This run uses the IHP SG13G2 PDK with a modified .lib file. The gates' delay, capacitance and power values were changed, so the results differ from those of the original IHP SG13G2. The other PDK files (.lef, .gds, wire RC) are unchanged.

<file path="config.mk">
export PLATFORM = ihp-sg13g2
export DESIGN_NAME = rect_mover
export DESIGN_NICKNAME = d
export VERILOG_FILES = /design/src/rtl/rect_mover_pkg.sv /design/src/rtl/axis_mover.sv /design/src/rtl/rect_mover.sv
export SDC_FILE = /design/constraint.sdc
export NUM_CORES = 1
export LEC_CHECK = 0
export BUFFER_PORTS_ARGS = -buffer_cell sg13g2_buf_1
export CORE_UTILIZATION = 45
export CTS_CLUSTER_DIAMETER = 100
export CTS_CLUSTER_SIZE = 6
export DETAILED_ROUTE_END_ITERATION = 8
export GPL_ROUTABILITY_DRIVEN = 0
export LIB_FILES = /design/modified/sg13g2_stdcell_typ_1p20V_25C.lib
export PLACE_DENSITY = 0.67
export REMOVE_ABC_BUFFERS = 1
export SETUP_SLACK_MARGIN = 0.5
export SLEW_MARGIN = 20
export SYNTH_ARGS = -nofsm -noshare
export SYNTH_HDL_FRONTEND = slang
export SYNTH_SLANG_ARGS = --single-unit
</file>
<file path="constraint.sdc">
create_clock -name i_clk -period 2.2 [get_ports i_clk]
set_clock_uncertainty 0.05 [all_clocks]
set_input_delay 0.22 -clock i_clk [delete_from_list [all_inputs] [get_ports i_clk]]
set_output_delay 0.22 -clock i_clk [all_outputs]
set_load 0.01 [all_outputs]
</file>
<file path="src/rtl/rect_mover_pkg.sv">
// Shared types and mode encodings for the rectangle mover.
package rect_mover_pkg;

   localparam logic [1:0] MODE_BOUNCE = 2'd0;
   localparam logic [1:0] MODE_WRAP   = 2'd1;
   localparam logic [1:0] MODE_STOP   = 2'd2;

   typedef enum logic [1:0] {
      MOVE_POS,
      MOVE_NEG,
      HALTED
   } axis_state_t;

endpackage

</file>
<file path="src/rtl/axis_mover.sv">
// One animation axis: position, speed, direction/halt FSM and edge-hit pulse.
module axis_mover
   import rect_mover_pkg::*;
#(
   parameter int CW     = 12,
   parameter int SW     = 4,
   parameter int MIN    = 80,
   parameter int MAX    = 560,
   parameter int IP     = 320,
   parameter int IDIR   = 1,
   parameter int ISPEED = 1
) (
   input  logic          clk,
   input  logic          rst,
   input  logic          step,
   input  logic [1:0]    mode,
   input  logic          spd_load,
   input  logic [SW-1:0] spd_in,
   output logic [CW-1:0] pos,
   output logic          hit,
   output logic          hit_nxt,
   output axis_state_t   state_nxt
);

   localparam logic [CW-1:0] MIN_C = CW'(MIN);
   localparam logic [CW-1:0] MAX_C = CW'(MAX);
   localparam logic [CW:0]   MIN_W = (CW+1)'(MIN);
   localparam logic [CW:0]   MAX_W = (CW+1)'(MAX);

   // The fastest legal speed must not be able to jump across the whole range.
   if ((2**SW - 1) >= (MAX - MIN)) begin : g_bad_cfg
      $error("axis_mover: max speed must be smaller than MAX - MIN");
   end

   axis_state_t   state;
   logic [SW-1:0] speed;
   logic [CW:0]   cand_pos;
   logic [CW:0]   cand_neg;
   logic [CW-1:0] pos_nxt;

   // Next position/state/hit; a negative candidate shows up as the extra MSB set.
   always_comb begin
      cand_pos  = {1'b0, pos} + (CW+1)'(speed);
      cand_neg  = {1'b0, pos} - (CW+1)'(speed);
      pos_nxt   = pos;
      state_nxt = state;
      hit_nxt   = 1'b0;
      if (step && (speed != '0)) begin
         case (state)
            MOVE_POS: begin
               if (cand_pos >= MAX_W) begin
                  hit_nxt = 1'b1;
                  case (mode)
                     MODE_WRAP: pos_nxt = MIN_C;
                     MODE_STOP: begin
                        pos_nxt   = MAX_C;
                        state_nxt = HALTED;
                     end
                     default: begin
                        pos_nxt   = MAX_C;
                        state_nxt = MOVE_NEG;
                     end
                  endcase
               end else begin
                  pos_nxt = cand_pos[CW-1:0];
               end
            end
            MOVE_NEG: begin
               if (cand_neg[CW] || (cand_neg <= MIN_W)) begin
                  hit_nxt = 1'b1;
                  case (mode)
                     MODE_WRAP: pos_nxt = MAX_C;
                     MODE_STOP: begin
                        pos_nxt   = MIN_C;
                        state_nxt = HALTED;
                     end
                     default: begin
                        pos_nxt   = MIN_C;
                        state_nxt = MOVE_POS;
                     end
                  endcase
               end else begin
                  pos_nxt = cand_neg[CW-1:0];
               end
            end
            default: ;
         endcase
      end
      // A speed load re-arms a halted axis, heading away from the edge it rests on.
      if (spd_load && (state == HALTED))
         state_nxt = (pos >= MAX_C) ? MOVE_NEG : MOVE_POS;
   end

   // Axis registers; the speed load lands after any same-cycle step used the old speed.
   always_ff @(posedge clk) begin
      if (rst) begin
         pos   <= CW'(IP);
         state <= (IDIR != 0) ? MOVE_POS : MOVE_NEG;
         speed <= SW'(ISPEED);
         hit   <= 1'b0;
      end else begin
         pos   <= pos_nxt;
         state <= state_nxt;
         hit   <= hit_nxt;
         if (spd_load)
            speed <= spd_in;
      end
   end

endmodule

</file>
<file path="src/rtl/rect_mover.sv">
// Animated rectangle: two axis movers, bounce counter, moving flag, edge arithmetic.
module rect_mover
   import rect_mover_pkg::*;
#(
   parameter int CW       = 12,
   parameter int HALF_W   = 80,
   parameter int HALF_H   = 60,
   parameter int IX       = 320,
   parameter int IY       = 240,
   parameter int IX_DIR   = 1,
   parameter int IY_DIR   = 1,
   parameter int D_WIDTH  = 640,
   parameter int D_HEIGHT = 480,
   parameter int SW       = 4,
   parameter int ISPEED   = 1
) (
   input  logic          i_clk,
   input  logic          i_rst,
   input  logic          i_ani_stb,
   input  logic          i_animate,
   input  logic [1:0]    i_mode,
   input  logic          i_spd_load,
   input  logic [SW-1:0] i_spd_x,
   input  logic [SW-1:0] i_spd_y,
   output logic [CW-1:0] o_x1,
   output logic [CW-1:0] o_x2,
   output logic [CW-1:0] o_y1,
   output logic [CW-1:0] o_y2,
   output logic          o_hit_x,
   output logic          o_hit_y,
   output logic [7:0]    o_bounces,
   output logic          o_moving
);

   logic          step;
   logic [CW-1:0] x;
   logic [CW-1:0] y;
   logic          hit_x_nxt;
   logic          hit_y_nxt;
   axis_state_t   x_state_nxt;
   axis_state_t   y_state_nxt;
   logic [8:0]    bounce_sum;

   assign step = i_animate && i_ani_stb;

   axis_mover #(
      .CW     (CW),
      .SW     (SW),
      .MIN    (HALF_W),
      .MAX    (D_WIDTH - HALF_W),
      .IP     (IX),
      .IDIR   (IX_DIR),
      .ISPEED (ISPEED)
   ) u_x (
      .clk       (i_clk),
      .rst       (i_rst),
      .step      (step),
      .mode      (i_mode),
      .spd_load  (i_spd_load),
      .spd_in    (i_spd_x),
      .pos       (x),
      .hit       (o_hit_x),
      .hit_nxt   (hit_x_nxt),
      .state_nxt (x_state_nxt)
   );

   axis_mover #(
      .CW     (CW),
      .SW     (SW),
      .MIN    (HALF_H),
      .MAX    (D_HEIGHT - HALF_H),
      .IP     (IY),
      .IDIR   (IY_DIR),
      .ISPEED (ISPEED)
   ) u_y (
      .clk       (i_clk),
      .rst       (i_rst),
      .step      (step),
      .mode      (i_mode),
      .spd_load  (i_spd_load),
      .spd_in    (i_spd_y),
      .pos       (y),
      .hit       (o_hit_y),
      .hit_nxt   (hit_y_nxt),
      .state_nxt (y_state_nxt)
   );

   assign o_x1 = x - CW'(HALF_W);
   assign o_x2 = x + CW'(HALF_W);
   assign o_y1 = y - CW'(HALF_H);
   assign o_y2 = y + CW'(HALF_H);

   // Widened sum so a double hit near the top still saturates cleanly.
   always_comb begin
      bounce_sum = {1'b0, o_bounces} + 9'(hit_x_nxt) + 9'(hit_y_nxt);
   end

   // Counter and moving flag track the axis next-state so they line up with the hit pulses.
   always_ff @(posedge i_clk) begin
      if (i_rst) begin
         o_bounces <= '0;
         o_moving  <= 1'b1;
      end else begin
         o_bounces <= bounce_sum[8] ? 8'hFF : bounce_sum[7:0];
         o_moving  <= !((x_state_nxt == HALTED) && (y_state_nxt == HALTED));
      end
   end

endmodule
</file>
<file path="ihp-sg13g2_excerpts/config.mk">
# Excerpt of ihp-sg13g2/config.mk
# A value set with ?= is a default, which the design's own settings replace.
export DONT_USE_CELLS += \
sg13g2_lgcp_1 \
sg13g2_sighold \
sg13g2_slgcp_1 \
sg13g2_dfrbp_2
export IO_PLACER_V ?= Metal2
export IO_PLACER_H ?= Metal3
export MIN_ROUTING_LAYER    ?= Metal2
export MAX_ROUTING_LAYER    ?= Metal5
</file>
<file path="ihp-sg13g2_excerpts/tech.lef">
# Excerpt of ihp-sg13g2/lef/sg13g2_tech.lef
LAYER Metal2
  TYPE ROUTING ;
  DIRECTION VERTICAL ;
  PITCH 0.48 ;
  WIDTH 0.20 ;
END Metal2
LAYER Metal3
  TYPE ROUTING ;
  DIRECTION HORIZONTAL ;
  PITCH 0.42 ;
  WIDTH 0.20 ;
END Metal3
LAYER Metal4
  TYPE ROUTING ;
  DIRECTION VERTICAL ;
  PITCH 0.48 ;
  WIDTH 0.20 ;
END Metal4
LAYER Metal5
  TYPE ROUTING ;
  DIRECTION HORIZONTAL ;
  PITCH 0.42 ;
  WIDTH 0.20 ;
END Metal5
# Excerpt of ihp-sg13g2/lef/sg13g2_stdcell.lef
SITE CoreSite
  CLASS CORE ;
  SIZE 0.48 BY 3.78 ;
END CoreSite
</file>
<file path="ihp-sg13g2_excerpts/setRC.tcl">
# Excerpt of ihp-sg13g2/setRC.tcl
# Resistance in kohm and capacitance in pF, per um of wire. Final timing uses extracted values instead.
set_layer_rc -layer Metal2 -resistance 2.53519E-03 -capacitance 1.69121E-04
set_layer_rc -layer Metal3 -resistance 1.54329E-03 -capacitance 1.82832E-04
set_layer_rc -layer Metal4 -resistance 6.31424E-04 -capacitance 1.66454E-04
set_layer_rc -layer Metal5 -resistance 6.84051E-04 -capacitance 8.57431E-05
set_wire_rc -signal -resistance 2.07259E-03 -capacitance 1.73072E-04
set_wire_rc -clock -resistance 2.48603E-03 -capacitance 1.44812E-04
</file>
<file path="ihp-sg13g2_excerpts/modified/cells.lib">
/* modified .lib (not the original values) */
/* An excerpt, not the whole library; the values are the modified ones that the flow read. It holds,
   for a selection of cell families, the type with the most total area after synthesis of run 1. It
   also covers part of the worst setup path after layout of run 1. Delay tables are given for some
   arcs of that path, cut to the rows and columns near its slews and loads. Where several tables fit
   an arc's edges, the slowest sets its delay; tables that set no delay on this path are left out.
   The other tables are samples, cut to their first index points. Other cells, attributes and tables
   are omitted. */
/* /design/modified/sg13g2_stdcell_typ_1p20V_25C.lib (modified) */
library (sg13g2_stdcell_typ_1p20V_25C) {
  delay_model : table_lookup;
  capacitive_load_unit (1,pf);
  leakage_power_unit : "1pW";
  time_unit : "1ns";
  voltage_unit : "1V";
  nom_voltage : 1.2;
  power_lut_template (POWER_7x7ds1) {
    variable_1 : input_transition_time;
    variable_2 : total_output_net_capacitance;
  }
  lu_table_template (TIMING_DELAY_7x7ds1) {
    variable_1 : input_net_transition;
    variable_2 : total_output_net_capacitance;
  }
  power_lut_template (passive_POWER_7x1ds1) {
    variable_1 : input_transition_time;
  }
  cell (sg13g2_a21oi_1) {
    area : 9.072;
    cell_leakage_power : 105.319;
    pin (Y) {
      direction : "output";
      function : "!((A1*A2)+B1)";
      max_capacitance : 0.3;
      timing () {
        related_pin : "A2";
        timing_sense : negative_unate;
        timing_type : combinational;
        cell_fall (TIMING_DELAY_7x7ds1) {
          index_1 ("0.0186, 0.0966");
          index_2 ("0.001, 0.0234, 0.039");
          values ( \
            "0.0271104, 0.0857107, 0.125397", \
            "0.0449656, 0.108861, 0.148877" \
          );
        }
      }
      internal_power () {
        related_pin : "B1";
        rise_power (POWER_7x7ds1) {
          index_1 ("0.0186, 0.0966");
          index_2 ("0.001, 0.0234");
          values ( \
            "0.00337331, 0.00404636", \
            "0.0032839, 0.00367202" \
          );
        }
      }
    }
    pin (A1) {
      direction : "input";
      capacitance : 0.00313448;
    }
    pin (A2) {
      direction : "input";
      capacitance : 0.00317147;
    }
    pin (B1) {
      direction : "input";
      capacitance : 0.00299342;
    }
  }
  cell (sg13g2_and2_1) {
    area : 9.072;
    cell_leakage_power : 133.482;
    pin (X) {
      direction : "output";
      function : "(A*B)";
      max_capacitance : 0.3;
    }
    pin (A) {
      direction : "input";
      capacitance : 0.00256799;
    }
    pin (B) {
      direction : "input";
      capacitance : 0.00256148;
    }
  }
  cell (sg13g2_and4_2) {
    area : 16.3296;
    pin (X) {
      direction : "output";
      function : "(A*B*C*D)";
      max_capacitance : 0.6;
      timing () {
        related_pin : "A";
        timing_sense : positive_unate;
        timing_type : combinational;
        cell_rise (TIMING_DELAY_7x7ds1) {
          index_1 ("0.0186, 0.0966");
          index_2 ("0.001, 0.0468");
          values ( \
            "0.136579, 0.232106", \
            "0.167257, 0.262993" \
          );
        }
      }
    }
    pin (A) {
      direction : "input";
      capacitance : 0.00239741;
    }
    pin (B) {
      direction : "input";
      capacitance : 0.00251751;
    }
    pin (C) {
      direction : "input";
      capacitance : 0.00251529;
    }
    pin (D) {
      direction : "input";
      capacitance : 0.00252207;
    }
  }
  cell (sg13g2_buf_1) {
    area : 7.2576;
    cell_leakage_power : 125.761;
    pin (X) {
      direction : "output";
      function : "A";
      max_capacitance : 0.3;
      timing () {
        related_pin : "A";
        timing_sense : positive_unate;
        timing_type : combinational;
        cell_rise (TIMING_DELAY_7x7ds1) {
          index_1 ("0.0186, 0.0966");
          index_2 ("0.001, 0.0234, 0.039");
          values ( \
            "0.0392637, 0.0910989, 0.125524", \
            "0.0655497, 0.11789, 0.152371" \
          );
        }
      }
    }
    pin (A) {
      direction : "input";
      capacitance : 0.00237656;
    }
  }
  cell (sg13g2_dfrbpq_1) {
    area : 48.9888;
    cell_leakage_power : 694.302;
    pin (Q) {
      direction : "output";
      function : "IQ";
      max_capacitance : 0.3;
      timing () {
        related_pin : "CLK";
        timing_sense : non_unate;
        timing_type : rising_edge;
        cell_rise (TIMING_DELAY_7x7ds1) {
          index_1 ("0.0186, 0.0966");
          index_2 ("0.001, 0.0234");
          values ( \
            "0.107855, 0.152874", \
            "0.133779, 0.179194" \
          );
        }
      }
    }
    pin (CLK) {
      direction : "input";
      capacitance : 0.0026312;
      internal_power () {
        rise_power (passive_POWER_7x1ds1) {
          index_1 ("0.0186, 0.0966, 0.174");
          values ( \
            "0.013919, 0.0134322, 0.0134655" \
          );
        }
      }
    }
    pin (D) {
      direction : "input";
      capacitance : 0.00134864;
    }
    pin (RESET_B) {
      direction : "input";
      capacitance : 0.00483233;
    }
    ff (IQ,IQN) {
      clear : "RESET_B'";
      clocked_on : "CLK";
      next_state : "D";
    }
  }
  cell (sg13g2_inv_1) {
    area : 5.4432;
    cell_leakage_power : 76.2339;
    pin (Y) {
      direction : "output";
      function : "!(A)";
      max_capacitance : 0.3;
      timing () {
        related_pin : "A";
        timing_sense : negative_unate;
        timing_type : combinational;
        cell_rise (TIMING_DELAY_7x7ds1) {
          index_1 ("0.0186, 0.0966");
          index_2 ("0.001, 0.0234, 0.039");
          values ( \
            "0.0162461, 0.0670686, 0.101228", \
            "0.0314684, 0.100629, 0.13615" \
          );
        }
      }
    }
    pin (A) {
      direction : "input";
      capacitance : 0.00217926;
    }
  }
  cell (sg13g2_mux2_1) {
    area : 18.144;
    cell_leakage_power : 374.435;
    pin (X) {
      direction : "output";
      function : "(!S*A0)+(S*A1)";
      max_capacitance : 0.3;
      timing () {
        related_pin : "A0";
        timing_sense : positive_unate;
        timing_type : combinational;
        cell_rise (TIMING_DELAY_7x7ds1) {
          index_1 ("0.0186, 0.0966");
          index_2 ("0.001, 0.0234, 0.039");
          values ( \
            "0.0590995, 0.111927, 0.145133", \
            "0.0856657, 0.138743, 0.172021" \
          );
        }
      }
    }
    pin (A0) {
      direction : "input";
      capacitance : 0.00258591;
    }
    pin (A1) {
      direction : "input";
      capacitance : 0.00268269;
    }
    pin (S) {
      direction : "input";
      capacitance : 0.00469679;
    }
  }
  cell (sg13g2_nand2_1) {
    area : 7.2576;
    cell_leakage_power : 95.0574;
    pin (Y) {
      direction : "output";
      function : "!(A*B)";
      max_capacitance : 0.3;
    }
    pin (A) {
      direction : "input";
      capacitance : 0.00236646;
    }
    pin (B) {
      direction : "input";
      capacitance : 0.00244206;
    }
  }
  cell (sg13g2_nand4_1) {
    area : 10.8864;
    pin (Y) {
      direction : "output";
      function : "!(A*B*C*D)";
      max_capacitance : 0.3;
      timing () {
        related_pin : "B";
        timing_sense : negative_unate;
        timing_type : combinational;
        cell_fall (TIMING_DELAY_7x7ds1) {
          index_1 ("0.0186, 0.0966");
          index_2 ("0.001, 0.0234, 0.039");
          values ( \
            "0.0555541, 0.194374, 0.289795", \
            "0.0757415, 0.219356, 0.315244" \
          );
        }
      }
    }
    pin (A) {
      direction : "input";
      capacitance : 0.00235424;
    }
    pin (B) {
      direction : "input";
      capacitance : 0.00246848;
    }
    pin (C) {
      direction : "input";
      capacitance : 0.00248384;
    }
    pin (D) {
      direction : "input";
      capacitance : 0.00245946;
    }
  }
  cell (sg13g2_nor2_1) {
    area : 7.2576;
    cell_leakage_power : 112.776;
    pin (Y) {
      direction : "output";
      function : "!(A+B)";
      max_capacitance : 0.3;
      timing () {
        related_pin : "A";
        timing_sense : negative_unate;
        timing_type : combinational;
        cell_rise (TIMING_DELAY_7x7ds1) {
          index_1 ("0.0186, 0.0966, 0.174");
          index_2 ("0.001, 0.0234, 0.039");
          values ( \
            "0.04027, 0.166, 0.252188", \
            "0.0629862, 0.195878, 0.282356", \
            "0.0753293, 0.221948, 0.309529" \
          );
        }
      }
    }
    pin (A) {
      direction : "input";
      capacitance : 0.00231092;
    }
    pin (B) {
      direction : "input";
      capacitance : 0.00221849;
    }
  }
  cell (sg13g2_o21ai_1) {
    area : 9.072;
    cell_leakage_power : 131.706;
    pin (Y) {
      direction : "output";
      function : "!((A1+A2)*B1)";
      max_capacitance : 0.3;
      timing () {
        related_pin : "B1";
        timing_sense : negative_unate;
        timing_type : combinational;
        when : "(!A1 * A2)";
        cell_rise (TIMING_DELAY_7x7ds1) {
          index_1 ("0.0966, 0.174");
          index_2 ("0.001, 0.0234");
          values ( \
            "0.031495, 0.0927713", \
            "0.0393827, 0.115573" \
          );
        }
      }
    }
    pin (A1) {
      direction : "input";
      capacitance : 0.0034727;
    }
    pin (A2) {
      direction : "input";
      capacitance : 0.00344082;
    }
    pin (B1) {
      direction : "input";
      capacitance : 0.00330592;
    }
  }
  cell (sg13g2_or2_1) {
    area : 9.072;
    cell_leakage_power : 186.13;
    pin (X) {
      direction : "output";
      function : "(A+B)";
      max_capacitance : 0.3;
    }
    pin (A) {
      direction : "input";
      capacitance : 0.00269094;
    }
    pin (B) {
      direction : "input";
      capacitance : 0.00250386;
    }
  }
  cell (sg13g2_or4_1) {
    area : 14.5152;
    pin (X) {
      direction : "output";
      function : "(A+B+C+D)";
      max_capacitance : 0.3;
      timing () {
        related_pin : "A";
        timing_sense : positive_unate;
        timing_type : combinational;
        cell_fall (TIMING_DELAY_7x7ds1) {
          index_1 ("0.0186, 0.0966, 0.174");
          index_2 ("0.001, 0.0234");
          values ( \
            "0.136017, 0.199503", \
            "0.155132, 0.218603", \
            "0.168921, 0.232849" \
          );
        }
      }
    }
    pin (A) {
      direction : "input";
      capacitance : 0.00282076;
    }
    pin (B) {
      direction : "input";
      capacitance : 0.00272189;
    }
    pin (C) {
      direction : "input";
      capacitance : 0.00268619;
    }
    pin (D) {
      direction : "input";
      capacitance : 0.0025967;
    }
  }
  cell (sg13g2_tiehi) {
    area : 7.2576;
    cell_leakage_power : 74.3246;
    pin (L_HI) {
      direction : "output";
      function : "1";
    }
  }
  cell (sg13g2_xnor2_1) {
    area : 14.5152;
    cell_leakage_power : 157.761;
    pin (Y) {
      direction : "output";
      function : "!(A^B)";
      max_capacitance : 0.3;
      timing () {
        related_pin : "A";
        timing_sense : non_unate;
        timing_type : combinational;
        cell_rise (TIMING_DELAY_7x7ds1) {
          index_1 ("0.0186, 0.0966, 0.174");
          index_2 ("0.001, 0.0234");
          values ( \
            "0.0462367, 0.158453", \
            "0.0696471, 0.185796", \
            "0.0841901, 0.209412" \
          );
        }
      }
      internal_power () {
        related_pin : "B";
        rise_power (POWER_7x7ds1) {
          index_1 ("0.0186, 0.0966, 0.174");
          index_2 ("0.001, 0.0234");
          values ( \
            "0.0124093, 0.0123577", \
            "0.0118833, 0.0121292", \
            "0.011892, 0.0121509" \
          );
        }
      }
    }
    pin (A) {
      direction : "input";
      capacitance : 0.00421634;
    }
    pin (B) {
      direction : "input";
      capacitance : 0.00381623;
    }
  }
}
</file>
(results with the modified .lib)
# Word level (Yosys, flattened, before mapping)
# Cells that the tools add are included.
totals:
  reg_bits: 47
  out_inout_bits: 59
  elab_cells: 86
classes:
  n_addsub: 10
  order_cmp: 6
  n_eq_ne: 8
  mux: 35
  n_reduce_logical: 17
ops:
  columns: ["operator", "n"]
  rows:
  - ["$mux 12", 4]
  - ["$pmux 12 s2", 2]
  - ["$add 12x4->13", 2]
  - ["$sub 12x4->13", 2]
  - ["$pmux 2 s2", 6]
  - ["$mux 10", 2]
  - ["$mux 9", 2]
  - ["$mux 2", 8]
  - ["$ge 13x10->1 const B", 1]
  - ["$ge 13x9->1 const B", 1]
  - ["$le 13x6->1 const B", 1]
  - ["$le 13x7->1 const B", 1]
  - ["$add 12x6->12 const B", 1]
  - ["$add 12x7->12 const B", 1]
  - ["$ge 12x10->1 const B", 1]
  - ["$ge 12x9->1 const B", 1]
  - ["$sub 12x6->12 const B", 1]
  - ["$sub 12x7->12 const B", 1]
  - ["$eq 2x2->1 const B", 5]
  - ["$add 8x1->9", 1]
  - ["$add 9x1->9", 1]
  - ["$mux 1", 8]
  - ["$mux 8", 1]
  - ["$reduce_bool 4->1", 2]
  - ["other kinds (8)", 20]

# Depth between registers and ports, before layout
# Gate-level depths: netlist of run 1.
depth:
  depth_word: 10
  ltp_mapped: 14
  mapped_depth_nobuf: 10

# Cells and area by module
# Synthesis of run 1 repeated with hierarchy kept, for this count alone.
unflattened:
  hier_cells: 623
  hier_area_um2: 7879.5
modules_own_cells:
  columns: ["module", "instances", "cells_per_inst", "area_per_inst_um2"]
  rows:
  - ["axis_mover at u_y", 1, 253, 3165.8]
  - ["axis_mover at u_x", 1, 244, 3057.1]
  - ["rect_mover", 1, 126, 1656.5]

# Least setup slack after synthesis of run 1
# No wires, ideal clock.
synth_timing:
  path_kind: "register to register"
  start: "reg u_y.speed[0]"
  end: "reg o_bounces[0]"
  arrival_time_ns: 1.207
  required_ns: 2.067
  slack_ns: 0.860
  path_stages_with_launch: 14
  synth_period_minus_slack_ns: 1.340
  cell_sequence: "dfrbpq_1 -> buf_16 -> nor2b_2 -> o21ai_1 -> o21ai_1 -> o21ai_1 -> buf_4 -> and4_2 -> a21oi_2 -> or4_1 -> nand3_1 -> buf_8 -> nand4_1 -> o21ai_1"
synth_between:
  elab_chain_len: 8
  elab_cells_between_ends: 13
  cone_classes: "add/sub (3); order compare (2); mux (5); reduce/logical (3)"
synth_lines:
  columns: ["element", "line_no", "source"]
  rows:
  - ["from (decl)", "axis_mover.sv:36", "logic [SW-1:0] speed;"]
  - ["from (signal assigned)", "axis_mover.sv:99", "speed <= SW'(ISPEED);"]
  - ["from (signal assigned)", "axis_mover.sv:106", "speed <= spd_in;"]
  - ["$sub 12x4->13", "axis_mover.sv:44", "cand_neg = {1'b0, pos} - (CW+1)'(speed);"]
  - ["$le 13x6->1", "axis_mover.sv:69", "if (cand_neg[CW] || (cand_neg <= MIN_W)) begin"]
  - ["$logic_or 1x1->1", "axis_mover.sv:69", null]
  - ["$mux 1", "axis_mover.sv:69", null]
  - ["$pmux 1 s2", "axis_mover.sv:49", "case (state)"]
  - ["$mux 1 *", "axis_mover.sv:48", "if (step && (speed != '0)) begin"]
  - ["$add 9x1->9 *", "rect_mover.sv:95", "bounce_sum = {1'b0, o_bounces} + 9'(hit_x_nxt) + 9'(hit_y_nxt);"]
  - ["$mux 8 *", "rect_mover.sv:104", "o_bounces <= bounce_sum[8] ? 8'hFF : bounce_sum[7:0];"]
  - ["to (signal assigned)", "rect_mover.sv:104", null]
  - ["to (decl)", "rect_mover.sv:31", "output logic [7:0] o_bounces,"]
# Mark *: on every way between the ends. The rest lies on a longest branch, timed or not.
# A chain may end at the register's enable or synchronous reset.

# Worst setup path after layout of run 1
layout_timing:
  start: "reg u_y.pos[2]"
  end: "reg o_bounces[0]"
layout_between:
  elab_chain_len: 8
  elab_cells_between_ends: 11
  cone_classes: "add/sub (3); order compare (2); mux (5); reduce/logical (1)"
layout_lines:
  columns: ["element", "line_no", "source"]
  rows:
  - ["from (decl)", "axis_mover.sv:19", "output logic [CW-1:0] pos,"]
  - ["from (signal assigned)", "axis_mover.sv:97", "pos <= CW'(IP);"]
  - ["from (signal assigned)", "axis_mover.sv:102", "pos <= pos_nxt;"]
  - ["$sub 12x4->13", "axis_mover.sv:44", null]
  - ["$le 13x6->1", "axis_mover.sv:69", null]
  - ["$logic_or 1x1->1", "axis_mover.sv:69", null]
  - ["$mux 1", "axis_mover.sv:69", null]
  - ["$pmux 1 s2 *", "axis_mover.sv:49", null]
  - ["$mux 1 *", "axis_mover.sv:48", null]
  - ["$add 9x1->9 *", "rect_mover.sv:95", null]
  - ["$mux 8 *", "rect_mover.sv:104", null]
# Marks and branches as above.

# Use of the excerpt's cells after synthesis of run 1
synth_cell_usage:
  columns: ["cell_type", "n", "area_um2"]
  rows:
  - ["dfrbpq_1", 47, 2302.5]
  - ["xnor2_1", 35, 508.0]
  - ["a21oi_1", 54, 489.9]
  - ["nand2_1", 67, 486.3]
  - ["o21ai_1", 53, 480.8]
  - ["nor2_1", 64, 464.5]
  - ["buf_1", 38, 275.8]
  - ["inv_1", 30, 163.3]
  - ["mux2_1", 9, 163.3]
  - ["and2_1", 15, 136.1]
  - ["nand4_1", 9, 98.0]
  - ["or2_1", 9, 81.6]
  - ["or4_1", 4, 58.1]
  - ["and4_2", 1, 16.3]
  - ["tiehi", 1, 7.3]
  - ["types not in the excerpt (23)", 196, 2262.1]
  - ["total", 632, 7993.8]

# Slew, load and delay along the final worst setup path of run 1
# With extracted wires. A load is pins plus wire; the timer also models wire resistance, so a delay can differ from the table's value at that load.
layout_path_start:
  path_kind: "register to register"
  launch_clk_at_ns: 0.1823
layout_path_arcs:
  columns: ["cell_type", "arc", "edge_in_out", "input_wire_delay_ns", "in_slew_ns", "load_cap_pF", "arc_delay_ns", "t_out_ns"]
  rows:
  - ["dfrbpq_1", "CLK to Q", "rise to rise", 0.0000, 0.0412, 0.0203, 0.1541, 0.3364]
  - ["buf_1", "A to X", "rise to rise", 0.0001, 0.0619, 0.0306, 0.1216, 0.4581]
  - ["nand2b_1", "B to Y", "rise to fall", 0.0003, 0.1030, 0.0231, 0.1315, 0.5898]
  - ["a21oi_1", "A2 to Y", "fall to rise", 0.0003, 0.1138, 0.0053, 0.0702, 0.6604]
  - ["a21oi_1", "A2 to Y", "rise to fall", 0.0001, 0.0470, 0.0177, 0.0785, 0.7390]
  - ["o21ai_1", "A1 to Y", "fall to rise", 0.0002, 0.0741, 0.0060, 0.0776, 0.8168]
  - ["and4_2", "A to X", "rise to rise", 0.0000, 0.0622, 0.0169, 0.1868, 1.0037]
  - ["a21oi_2", "A1 to Y", "rise to fall", 0.0001, 0.0664, 0.0226, 0.0638, 1.0676]
  - ["or4_1", "A to X", "fall to fall", 0.0004, 0.0564, 0.0037, 0.1530, 1.2210]
  - ["nand3_1", "B to Y", "fall to rise", 0.0000, 0.0319, 0.0246, 0.0808, 1.3019]
  - ["buf_1", "A to X", "rise to rise", 0.0004, 0.0900, 0.0064, 0.0759, 1.3782]
  - ["buf_1", "A to X", "rise to rise", 0.0000, 0.0295, 0.0044, 0.0509, 1.4291]
  - ["nand4_1", "B to Y", "rise to fall", 0.0000, 0.0220, 0.0136, 0.1344, 1.5636]
  - ["o21ai_1", "B1 to Y", "fall to rise", 0.0001, 0.1414, 0.0026, 0.0410, 1.6047]
layout_capture:
  arrival_time_ns: 1.6047
  required_ns: 2.2433
  slack_ns: 0.6386

(results with the modified .lib)
==> results.ini, run 1 <==
[outcome]
outcome=finished, final reports clean

[floorplan]
die_w_um=168.3
num_tap_cells=0
die_area_mm2=0.02832
rows=34
core_area_mm2=0.01709
initial_core_util_pct=46.78
die_h_um=168.3
io_pins=74

[timing]
setup_ws_ns=0.6386
post-route-period-util_pct=70.97
finalHoldViolCount=0
slew-limit-headroom_pct=88.49
setup_tns_ns=0
drv_slew=0
fmax_mhz=640.4
drv_fanout=0
setup_violations=0
hold_ws_ns=0.1024
rsz0062_at_grt=false
period_minus_slack_ns=1.561
tightestPinTransition_ns=0.2886

[critical_path]
rrSetupSlack_ns=0.64
path_delay_family=simple AND/OR/NAND/NOR gates
path_class=reg -> reg
cp.depth=13
r2r-end=o_bounces[0]
critPathCaptureType=register
r2r-start=u_y.pos[2]
cp_num_buf_inv=3
cpPeakStageDelay_ns=0.19
cp_data_arrival_time_ns=1.60
cp_slowest_cell=and4_2
cp_data_required_time_ns=2.24
path_common_cell=buf_1
crit_fanout=7
crit_chain=buf_1 > nand2b_1 > a21oi_1 > a21oi_1 > o21ai_1 > and4_2 > a21oi_2 > or4_1 > nand3_1 > buf_1 > buf_1 > nand4_1 > o21ai_1
startpoint_type=register
rr_worst_depth=13

[global_route]
grt_overflow=0
grt_pass1_wl_um=27530
grt_pass1_vias=4497
grt_max_degree=9
track_usage_pct=8.139
antenna_found_initial=0

[worst_hold_path]
min-delay-start=i_spd_y[1]
min_delay_path_depth=3
hold_end=u_y.speed[1]
hold_class=in -> reg

[synthesis]
synth_cell_types=38
syn_area_per_cell_um2=12.65
ys_ff_latch=47
ys_seq_area_share_pct=28.80
synth_cells=632
netlist_area_mm2=0.007994
synth_warnings=1

[detailed_routing]
metal4WireLength_um=661
vias_per_cell=5.995
final_antenna_net_count=0
drtPass1Iterations=4
wl_per_cell_um=22.14
dr_wl_metal3_um=7479
wl_metal2_um=8365
vias=4472
drc=0
drt-initial-drc-count=299
postRouteWirelength_um=16520

[pwr]
cellLeakagePower_nw=684.4
p_sw_w=0.0004183
p_clk_share_pct=15.9
p_comb_share_pct=17.4
seqPwrFrac_pct=66.7
ir_worst_vdd_mv=4.604
power.density_mw_per_mm2=259.5
swShare_pct=18.49
internal_power_w=0.001843

[clock_tree]
clock_latency_ns=0.18
cts-htree-levels=3
clkSinkCount=47
clockBufferDepth=2
cts-root-buf=buf_4
cts_tree=done
cts_hold_buf=0
clkTransAtPathRegs_ns=0.04
cts_buffers=9

[cells_and_area]
layout-drive-gt1-share_pct=3.485
area_growth_pct=9.079
num-fill-cells=1070
nets=762
stdcell_area_mm2=0.008720
n_antenna_cell=0
postLayoutCoreUtil_pct=51.03

[placement]
dpl.hpwl_um=13430
pre_cts_ws_ns=0.5440
port_buffers=73
dpl-instance-area_mm2=0.008493

[flow_run]
drv_cap=0

[state kept, by name, indices dropped and copies added (netlist names)]
signal	flops
u_y.pos	12
u_y.speed	4
u_x.pos	12
u_x.hit	1
u_x.speed	4
u_y.state	2
u_x.state	2
u_y.hit	1
o_moving	1
o_bounces	8
[timing repair]
item                                    in CTS  in global routing
endpoints found under the setup margin       0                  9
resized for setup                            0                  3
endpoints found under the hold margin        0                  0
setup buffers                                0                  9
[worst reg2reg max path, stage delays in order (launching register included)]
cell      delay, ns
dfrbpq_1       0.15
buf_1          0.12
nand2b_1       0.13
a21oi_1        0.07
a21oi_1        0.08
o21ai_1        0.08
and4_2         0.19
a21oi_2        0.06
or4_1          0.15
nand3_1        0.08
buf_1          0.08
buf_1          0.05
nand4_1        0.13
o21ai_1        0.04
[layout make-up]
type	instances	area (µm²)	area share (%)
flip-flops and latches	47	2302	26.40
tie cells	47	341.1	3.912
clock buffers	10	139.7	1.602
repair buffers	124	899.9	10.32
multi-input cells	488	4873	55.89
inverters	30	163.3	1.873
[power groups by stage]
stage	registers (W)	logic (W)	clock network (W)
2_1_floorplan	0.00153	0.000266	0
4_1_cts	0.00151	0.000390	0.000371
3_3_place_gp	0.00152	0.000384	0
5_1_grt	0.00151	0.000437	0.000405
6_report	0.00151	0.000395	0.000360
3_5_place_dp	0.00152	0.000389	0
[metrics by stage]
stage	total power [W]	std cells
after floorplan	0.001794	612
after global routing	0.002354	746
after detailed placement	0.001912	727
after global placement	0.001906	727
after CTS	0.002269	737
final	0.002263	746
[per-layer routing]
metal | vias to the layer above | track usage (%) | share of wire, %
Metal5 | - | 0 | 0.067
Metal4 | 2 | 0.08030 | 4.0
Metal3 | 132 | 12.77 | 45
Metal2 | 1988 | 20.57 | 51
Metal1 | 2350 | - | -
[Yosys cell counts]
cell      count  share of area (%)
nand2_1      67                6.1
nor2_1       64                5.8
a21oi_1      54                6.1
o21ai_1      53                6.0
dfrbpq_1     47                 29
buf_1        38                3.5
xnor2_1      35                6.4
inv_1        30                2.0
nor3_1       26                3.0
nand3_1      25                2.8
nand2b_1     17                1.9
nor2b_1      16                1.8
and2_1       15                1.7
xor2_1       15                2.7
a221oi_1     14                2.5
a22oi_1      13                1.8
buf_2        13                1.5
buf_4        11                2.0
a21o_1        9                1.4
mux2_1        9                2.0
nand4_1       9                1.2
or2_1         9                1.0
nor4_1        7               0.95
nand3b_1      6               0.95
or3_1         5               0.79
or4_1         4               0.73
a21oi_2       3               0.54
buf_8         3               0.89
nor2b_2       3               0.48
nor3_2        3               0.61
and3_1        2               0.32
and4_1        1               0.18
and4_2        1               0.20
buf_16        1               0.57
nor2_2        1               0.14
nor4_2        1               0.27
or2_2         1               0.14
tiehi         1              0.091
[cells in the final DEF (no fill, tap or decap), drive strengths merged, types with 29 or more instances in the layout]
cell / count
nor3: 29
o21ai: 53
a21oi: 57
nand2: 67
dfrbpq: 47
xnor2: 35
buf: 134
inv: 30
tiehi: 47
nor2: 65
[kinds of logic (layout without fill, tap and decap cells)]
family | Yosys count | count (layout) | synth area share, %
compound gates | 146 | 146 | 18.42
flops | 47 | 47 | 28.80
simple gates | 283 | 283 | 31.14
other cells | 1 | 47 | 0.09079
mux | 9 | 9 | 2.043
xor+xnor | 50 | 50 | 9.079
buf+inv | 96 | 164 | 10.42
[worst max-delay path by stage]
stage	from	end
detailed placement	u_x.speed[3]	o_bounces[5]
finish	u_y.pos[2]	o_bounces[0]
floorplan	i_ani_stb	o_bounces[5]
global placement	u_x.speed[3]	o_bounces[5]
CTS	u_y.pos[2]	o_bounces[5]
global route	u_y.pos[2]	o_bounces[1]
Power figures use the tool's default switching activity.
==> run 2, diff against run 1 <==
--- a/config.mk
+++ b/config.mk
@@ -12,7 +12,7 @@
 export DETAILED_ROUTE_END_ITERATION = 8
 export GPL_ROUTABILITY_DRIVEN = 0
 export LIB_FILES = /design/modified/sg13g2_stdcell_typ_1p20V_25C.lib
-export PLACE_DENSITY = 0.67
+export PLACE_DENSITY = 0.7
 export REMOVE_ABC_BUFFERS = 1
 export SETUP_SLACK_MARGIN = 0.5
 export SLEW_MARGIN = 20
==> constraint.sdc (replaced) <==
create_clock -name i_clk -period 1.43 [get_ports i_clk]
set_clock_uncertainty 0.05 [all_clocks]
set_input_delay 0.143 -clock i_clk [delete_from_list [all_inputs] [get_ports i_clk]]
set_output_delay 0.143 -clock i_clk [all_outputs]
set_load 0.01 [all_outputs]
(results with the modified .lib)
==> results.ini, run 2 (synthesis gave the netlist of run 1 again) <==
[clock_tree]
cts_hold_buf=0  ; unchanged
cts_tree=done
cts-htree-levels=3  ; unchanged
cts_buffers=9  ; unchanged
cts-root-buf=buf_4
clkSinkCount=47  ; unchanged
clkTransAtPathRegs_ns=0.04  ; about the same
clock_latency_ns=0.18  ; about the same
clockBufferDepth=2  ; unchanged

[detailed_routing]
postRouteWirelength_um=20180  ; +22%
wl_per_cell_um=23.14  ; +4.5%
vias=5270  ; +18%
drt-initial-drc-count=417  ; +39%
vias_per_cell=6.044  ; +0.82%
drtPass1Iterations=5  ; +1
final_antenna_net_count=0  ; unchanged
drc=0  ; unchanged

[timing]
tightestPinTransition_ns=0.2912  ; +0.002586 ns
setup_violations=1  ; +1
drv_fanout=0  ; unchanged
hold_ws_ns=0.02765  ; -0.07472 ns
period_minus_slack_ns=1.444  ; -0.1175 ns
drv_slew=0  ; unchanged
rsz0062_at_grt=true
setup_ws_ns=-0.01393  ; -0.6525 ns
finalHoldViolCount=0  ; unchanged
post-route-period-util_pct=101.0  ; +30 points
fmax_mhz=692.6  ; +8.1%
slew-limit-headroom_pct=88.39  ; -0.10 points

[critical_path]
cp_data_required_time_ns=1.48  ; -0.76 ns
path_class=reg -> reg
startpoint_type=register
critPathCaptureType=register
crit_fanout=4  ; -3
cpPeakStageDelay_ns=0.15  ; -0.04 ns
cp_num_buf_inv=15  ; +12
path_common_cell=buf_1
cp_slowest_cell=dfrbpq_2
cp_data_arrival_time_ns=1.49  ; -0.11 ns
path_delay_family=buffers and inverters
crit_chain=xor2_1 > buf_1 > buf_1 > buf_1 > buf_1 > buf_2 > buf_1 > buf_1 > buf_1 > buf_2 > buf_2 > buf_1 > buf_1 > buf_1 > buf_1 > buf_2 > xnor2_1 > a221oi_1 > nor3_2

[outcome]
violations=setup timing
outcome=complete, but fails checks

[pwr]
p_comb_share_pct=21.7  ; +4.3 points
ir_worst_vdd_mv=11.59  ; +150%
p_clk_share_pct=15.5  ; -0.4 points
power_w=0.003708  ; +64%
internal_power_w=0.002969  ; +61%
cellLeakagePower_nw=597.0  ; -13%
swShare_pct=19.93  ; +1.4 points
p_sw_w=0.0007390  ; +77%
seqPwrFrac_pct=62.8  ; -3.9 points
power.density_mw_per_mm2=359.4  ; +39%

[cells_and_area]
layout_commonest_cell=buf_1
seqCellArea_mm2=0.002337  ; +1.5%
layout_common_cells=166 x buf_1, 73 x buf_2, 56 x nand2_1
nets=888  ; +17%
n_antenna_cell=0  ; unchanged
num-fill-cells=944  ; -12%
reg_top3=u_x.pos: 12 flops, u_y.pos: 12 flops, o_bounces: 8 flops
layout-drive-gt1-share_pct=22.82  ; +19 points
area_growth_pct=29.07
postLayoutCoreUtil_pct=60.38  ; +9.4 points
instances_no_fill=872  ; +17%
multi_input_area_mm2=0.005193  ; +6.6%

[global_route]
antenna_found_initial=0  ; unchanged
grt_pass1_wl_um=30630  ; +11%
grt_pass1_vias=5013  ; +11%
grt_overflow=0  ; unchanged
track_usage_pct=9.136  ; +1.0 points
grt_max_degree=9  ; unchanged

[floorplan]
die_h_um=168.3  ; unchanged
initial_core_util_pct=46.78  ; unchanged
rows=34  ; unchanged
num_tap_cells=0  ; unchanged
die_w_um=168.3  ; unchanged
core_area_mm2=0.01709  ; unchanged
io_pins=74  ; unchanged
die_area_mm2=0.02832  ; unchanged

[worst_hold_path]
hold_class=in -> reg

[flow_run]
drv_cap=0  ; unchanged

[placement]
dpl.hpwl_um=14110  ; +5.1%
place_inst=758  ; +4.3%
port_buffers=73  ; unchanged
pre_cts_ws_ns=-0.04733  ; -0.5913 ns

[run 2: repair_timing]
action	4_1_cts	5_1_grt
pin swaps	51	54
resized for setup	103	81
endpoints found under the setup margin	63	65
setup buffers	81	23
[run 2: cell type report]
| type | count | area share (%) |
|---|---|---|
| Multi-Input combinational cell | 488 | 50.33 |
| Sequential cell | 47 | 22.65 |
| Timing Repair Buffer | 250 | 20.66 |
| Tie cell | 47 | 3.306 |
| Inverter | 30 | 1.706 |
| Clock buffer | 10 | 1.354 |
[run 2: worst paths after layout]
check,start,to,slack (ns),cells after the start
max,u_x.pos[3],u_x.pos[3],-0.01,19
min,i_spd_x[1],u_x.speed[1],0.03,3
max reg2reg,u_x.pos[3],u_x.pos[3],-0.01,19
min reg2reg,u_x.pos[11],u_x.pos[11],0.16,2
[run 2: layer usage]
| layer | vias to the layer above | global-route usage, % | routed length [µm] |
|---|---|---|---|
| Metal1 | 2615 | - | - |
| Metal2 | 2390 | 23.46 | 10310 |
| Metal3 | 261 | 13.63 | 8489 |
| Metal4 | 4 | 0.6424 | 1365 |
| Metal5 | - | 0 | 12 |
[run 2: per-stage QoR]
stage / instance area (µm²) / TNS, ns
global placement: 8722 / 0
detailed placement: 8722 / -0.1285
global route: 10320 / -0.8471
CTS: 9803 / 0
finish: 10320 / -0.01393
floorplan: 7659 / -0.1037
[run 2: power groups by stage]
stage	logic, W	clock network [W]	registers (W)
floorplan	0.000410	0	0.00235
global placement	0.000606	0	0.00234
detailed placement	0.000617	0	0.00234
CTS	0.000715	0.000598	0.00233
global route	0.000872	0.000645	0.00233
finish	0.000803	0.000575	0.00233
[run 2: worst register-to-register path: cells and delay by family, from the launching register on]
family	cells	stage delay, ns
flops	1	0.15
buf+inv	15	0.80
xor+xnor	2	0.20
simple gates	1	0.09
compound gates	1	0.06
==> run 3, diff against run 2 <==
--- a/config.mk
+++ b/config.mk
@@ -11,8 +11,10 @@
 export CTS_CLUSTER_SIZE = 6
 export DETAILED_ROUTE_END_ITERATION = 8
 export GPL_ROUTABILITY_DRIVEN = 0
+export GPL_TIMING_DRIVEN = 0
 export LIB_FILES = /design/modified/sg13g2_stdcell_typ_1p20V_25C.lib
 export PLACE_DENSITY = 0.7
+export RECOVER_POWER = 50
 export REMOVE_ABC_BUFFERS = 1
 export SETUP_SLACK_MARGIN = 0.5
 export SLEW_MARGIN = 20
(results with the modified .lib)
==> results.ini, run 3 (synthesis gave the netlist of run 1 again) <==
[critical_path]
r2r-start=u_x.pos[0]
crit_fanout=7  ; +3
crit_start=u_x.pos[0]
cp_data_required_time_ns=1.48  ; about the same
critPathCaptureType=register
startpoint_type=register
path_delay_family=simple AND/OR/NAND/NOR gates
cp_data_arrival_time_ns=1.63  ; +0.14 ns
cpPeakStageDelay_ns=0.16  ; about the same
path_common_cell=buf_2
path_class=reg -> reg
cp_slowest_cell=nand4_1
cp_num_buf_inv=5  ; -10
crit_chain=buf_8 > a22oi_1 > buf_2 > buf_1 > nor4_2 > o21ai_1 > nand4_1 > nor4_2 > nor3_2 > buf_2 > or4_1 > nand3_1 > buf_2 > and4_1 > nor3_2

[timing]
fmax_mhz=631.9  ; -8.8%
setup_ws_ns=-0.1525  ; -0.1385 ns
hold_ws_ns=0.02819  ; +0.0005383 ns
period_minus_slack_ns=1.582  ; +0.1385 ns
tightestPinTransition_ns=0.3205  ; +0.02929 ns
setup_violations=13  ; +12
rsz0062_at_grt=true
post-route-period-util_pct=110.7  ; +9.7 points
drv_slew=0  ; unchanged
drv_fanout=0  ; unchanged
slew-limit-headroom_pct=87.22  ; -1.2 points
finalHoldViolCount=0  ; unchanged

[global_route]
track_usage_pct=10.14  ; +1.0 points
grt_pass1_wl_um=33750  ; +10%
grt_max_degree=9  ; unchanged
grt_overflow=0  ; unchanged
antenna_found_initial=0  ; unchanged
grt_pass1_vias=5160  ; +2.9%

[cells_and_area]
layout-drive-gt1-share_pct=25.27  ; +2.4 points
stdcell_area_mm2=0.01132  ; +9.7%
instances_no_fill=942  ; +8.0%
multi_input_area_mm2=0.005258  ; +1.3%
n_antenna_cell=0  ; unchanged
num-fill-cells=818  ; -13%
reg_top3=u_x.pos: 12 flops, u_y.pos: 12 flops, o_bounces: 8 flops
layout_commonest_cell=buf_1
layout_common_cells=210 x buf_1, 78 x buf_2, 55 x nand2_1
nets=958  ; +7.9%
seqCellArea_mm2=0.002335  ; about the same
area_growth_pct=41.63

[pwr]
ir_worst_vdd_mv=7.685  ; -34%
power.density_mw_per_mm2=343.9  ; -4.3%
cellLeakagePower_nw=553.8  ; -7.2%

[detailed_routing]
postRouteWirelength_um=25930  ; +28%
wl_per_cell_um=27.53  ; +19%
drc=0  ; unchanged
final_antenna_net_count=0  ; unchanged
drtPass1Iterations=5  ; unchanged
drt-initial-drc-count=582  ; +40%
vias_per_cell=6.456  ; +6.8%
vias=6082  ; +15%

[clock_tree]
clock_latency_ns=0.18  ; about the same
clkTransAtPathRegs_ns=0.04  ; about the same
clockBufferDepth=2  ; unchanged
cts_buffers=9  ; unchanged
clkSinkCount=47  ; unchanged
cts_tree=done
cts-htree-levels=3  ; unchanged
cts-root-buf=buf_4

[placement]
dpl.hpwl_um=14110  ; about the same
dpl-instance-area_mm2=0.008544  ; -2.0%
port_buffers=73  ; unchanged
place_inst=734  ; -3.2%

[floorplan]
io_pins=74  ; unchanged
num_tap_cells=0  ; unchanged
die_h_um=168.3  ; unchanged
initial_core_util_pct=46.78  ; unchanged
die_w_um=168.3  ; unchanged
die_area_mm2=0.02832  ; unchanged
rows=34  ; unchanged
core_area_mm2=0.01709  ; unchanged

[flow_run]
drv_cap=0  ; unchanged

[worst_hold_path]
min-delay-start=i_spd_x[3]
hold_class=in -> reg

[outcome]
violations=setup timing
outcome=complete, but fails checks

## run 3: cell types whose count changed in the layout (fill, tap and decap cells not counted), moves of 3 or more
cell | previous run | this run
buf_2 | 73 | 78
nor2_2 | 24 | 32
buf_4 | 10 | 13
nor2_1 | 41 | 33
buf_1 | 166 | 210
buf_8 | 11 | 25
buf_16 | 0 | 4
## run 3: final timing paths
| kind | slack [ns] | cells past startpoint | end |
|---|---|---|---|
| max | -0.15 | 15 | o_bounces[5] |
| min | 0.03 | 3 | u_x.speed[3] |
| max reg2reg | -0.15 | 15 | o_bounces[5] |
| min reg2reg | 0.16 | 2 | o_bounces[7] |
## run 3: timing repair
action,CTS,global route
hold endpoints to repair,0,0
gates resized for setup,166,89
hold buffers,0,0
setup buffers,122,76
endpoints found under the setup margin,65,70
cloned,0,0
pin swaps,61,63
## run 3: report_power, final
part           internal, W  switching [W]
Sequential         0.00229      0.0000387
Clock             0.000261       0.000309
Combinational     0.000513       0.000481
## run 3: final cells by class
type / count / area share (%)
Timing Repair Buffer: 320 / 26.96
Tie cell: 47 / 3.013
Clock buffer: 10 / 1.234
Sequential cell: 47 / 20.62
Inverter: 30 / 1.731
Multi-Input combinational cell: 488 / 46.44
## run 3: through the flow
| stage | TNS [ns] | setup slack (ns) | power, W | utilization [%] |
|---|---|---|---|---|
| 2_1_floorplan | -0.1037 | -0.03637 | 0.002759 | - |
| 3_3_place_gp | -4.773 | -0.5301 | 0.002909 | 47.92 |
| 3_5_place_dp | -2.402 | -0.2526 | 0.002954 | 50.00 |
| 4_1_cts | 0 | 0.04556 | 0.003714 | 60.41 |
| 5_1_grt | -2.484 | -0.2175 | 0.004016 | 66.26 |
| 6_report | -1.299 | -0.1525 | 0.003893 | 66.26 |
## run 3: worst min-delay path, cell delays in order
cell and delay (ns):
buf_1 0.04, nand2_1 0.02, a21oi_1 0.03
## run 3: metal layers
| layer | routed length (µm) | track usage (%) | part of all wire, % | vias to the layer above |
|---|---|---|---|---|
| Metal5 | 28 | 0 | 0.11 | - |
| Metal2 | 11920 | 26.98 | 46 | 2686 |
| Metal4 | 4348 | 1.204 | 17 | 22 |
| Metal1 | - | - | - | 2750 |
| Metal3 | 9632 | 14.04 | 37 | 624 |
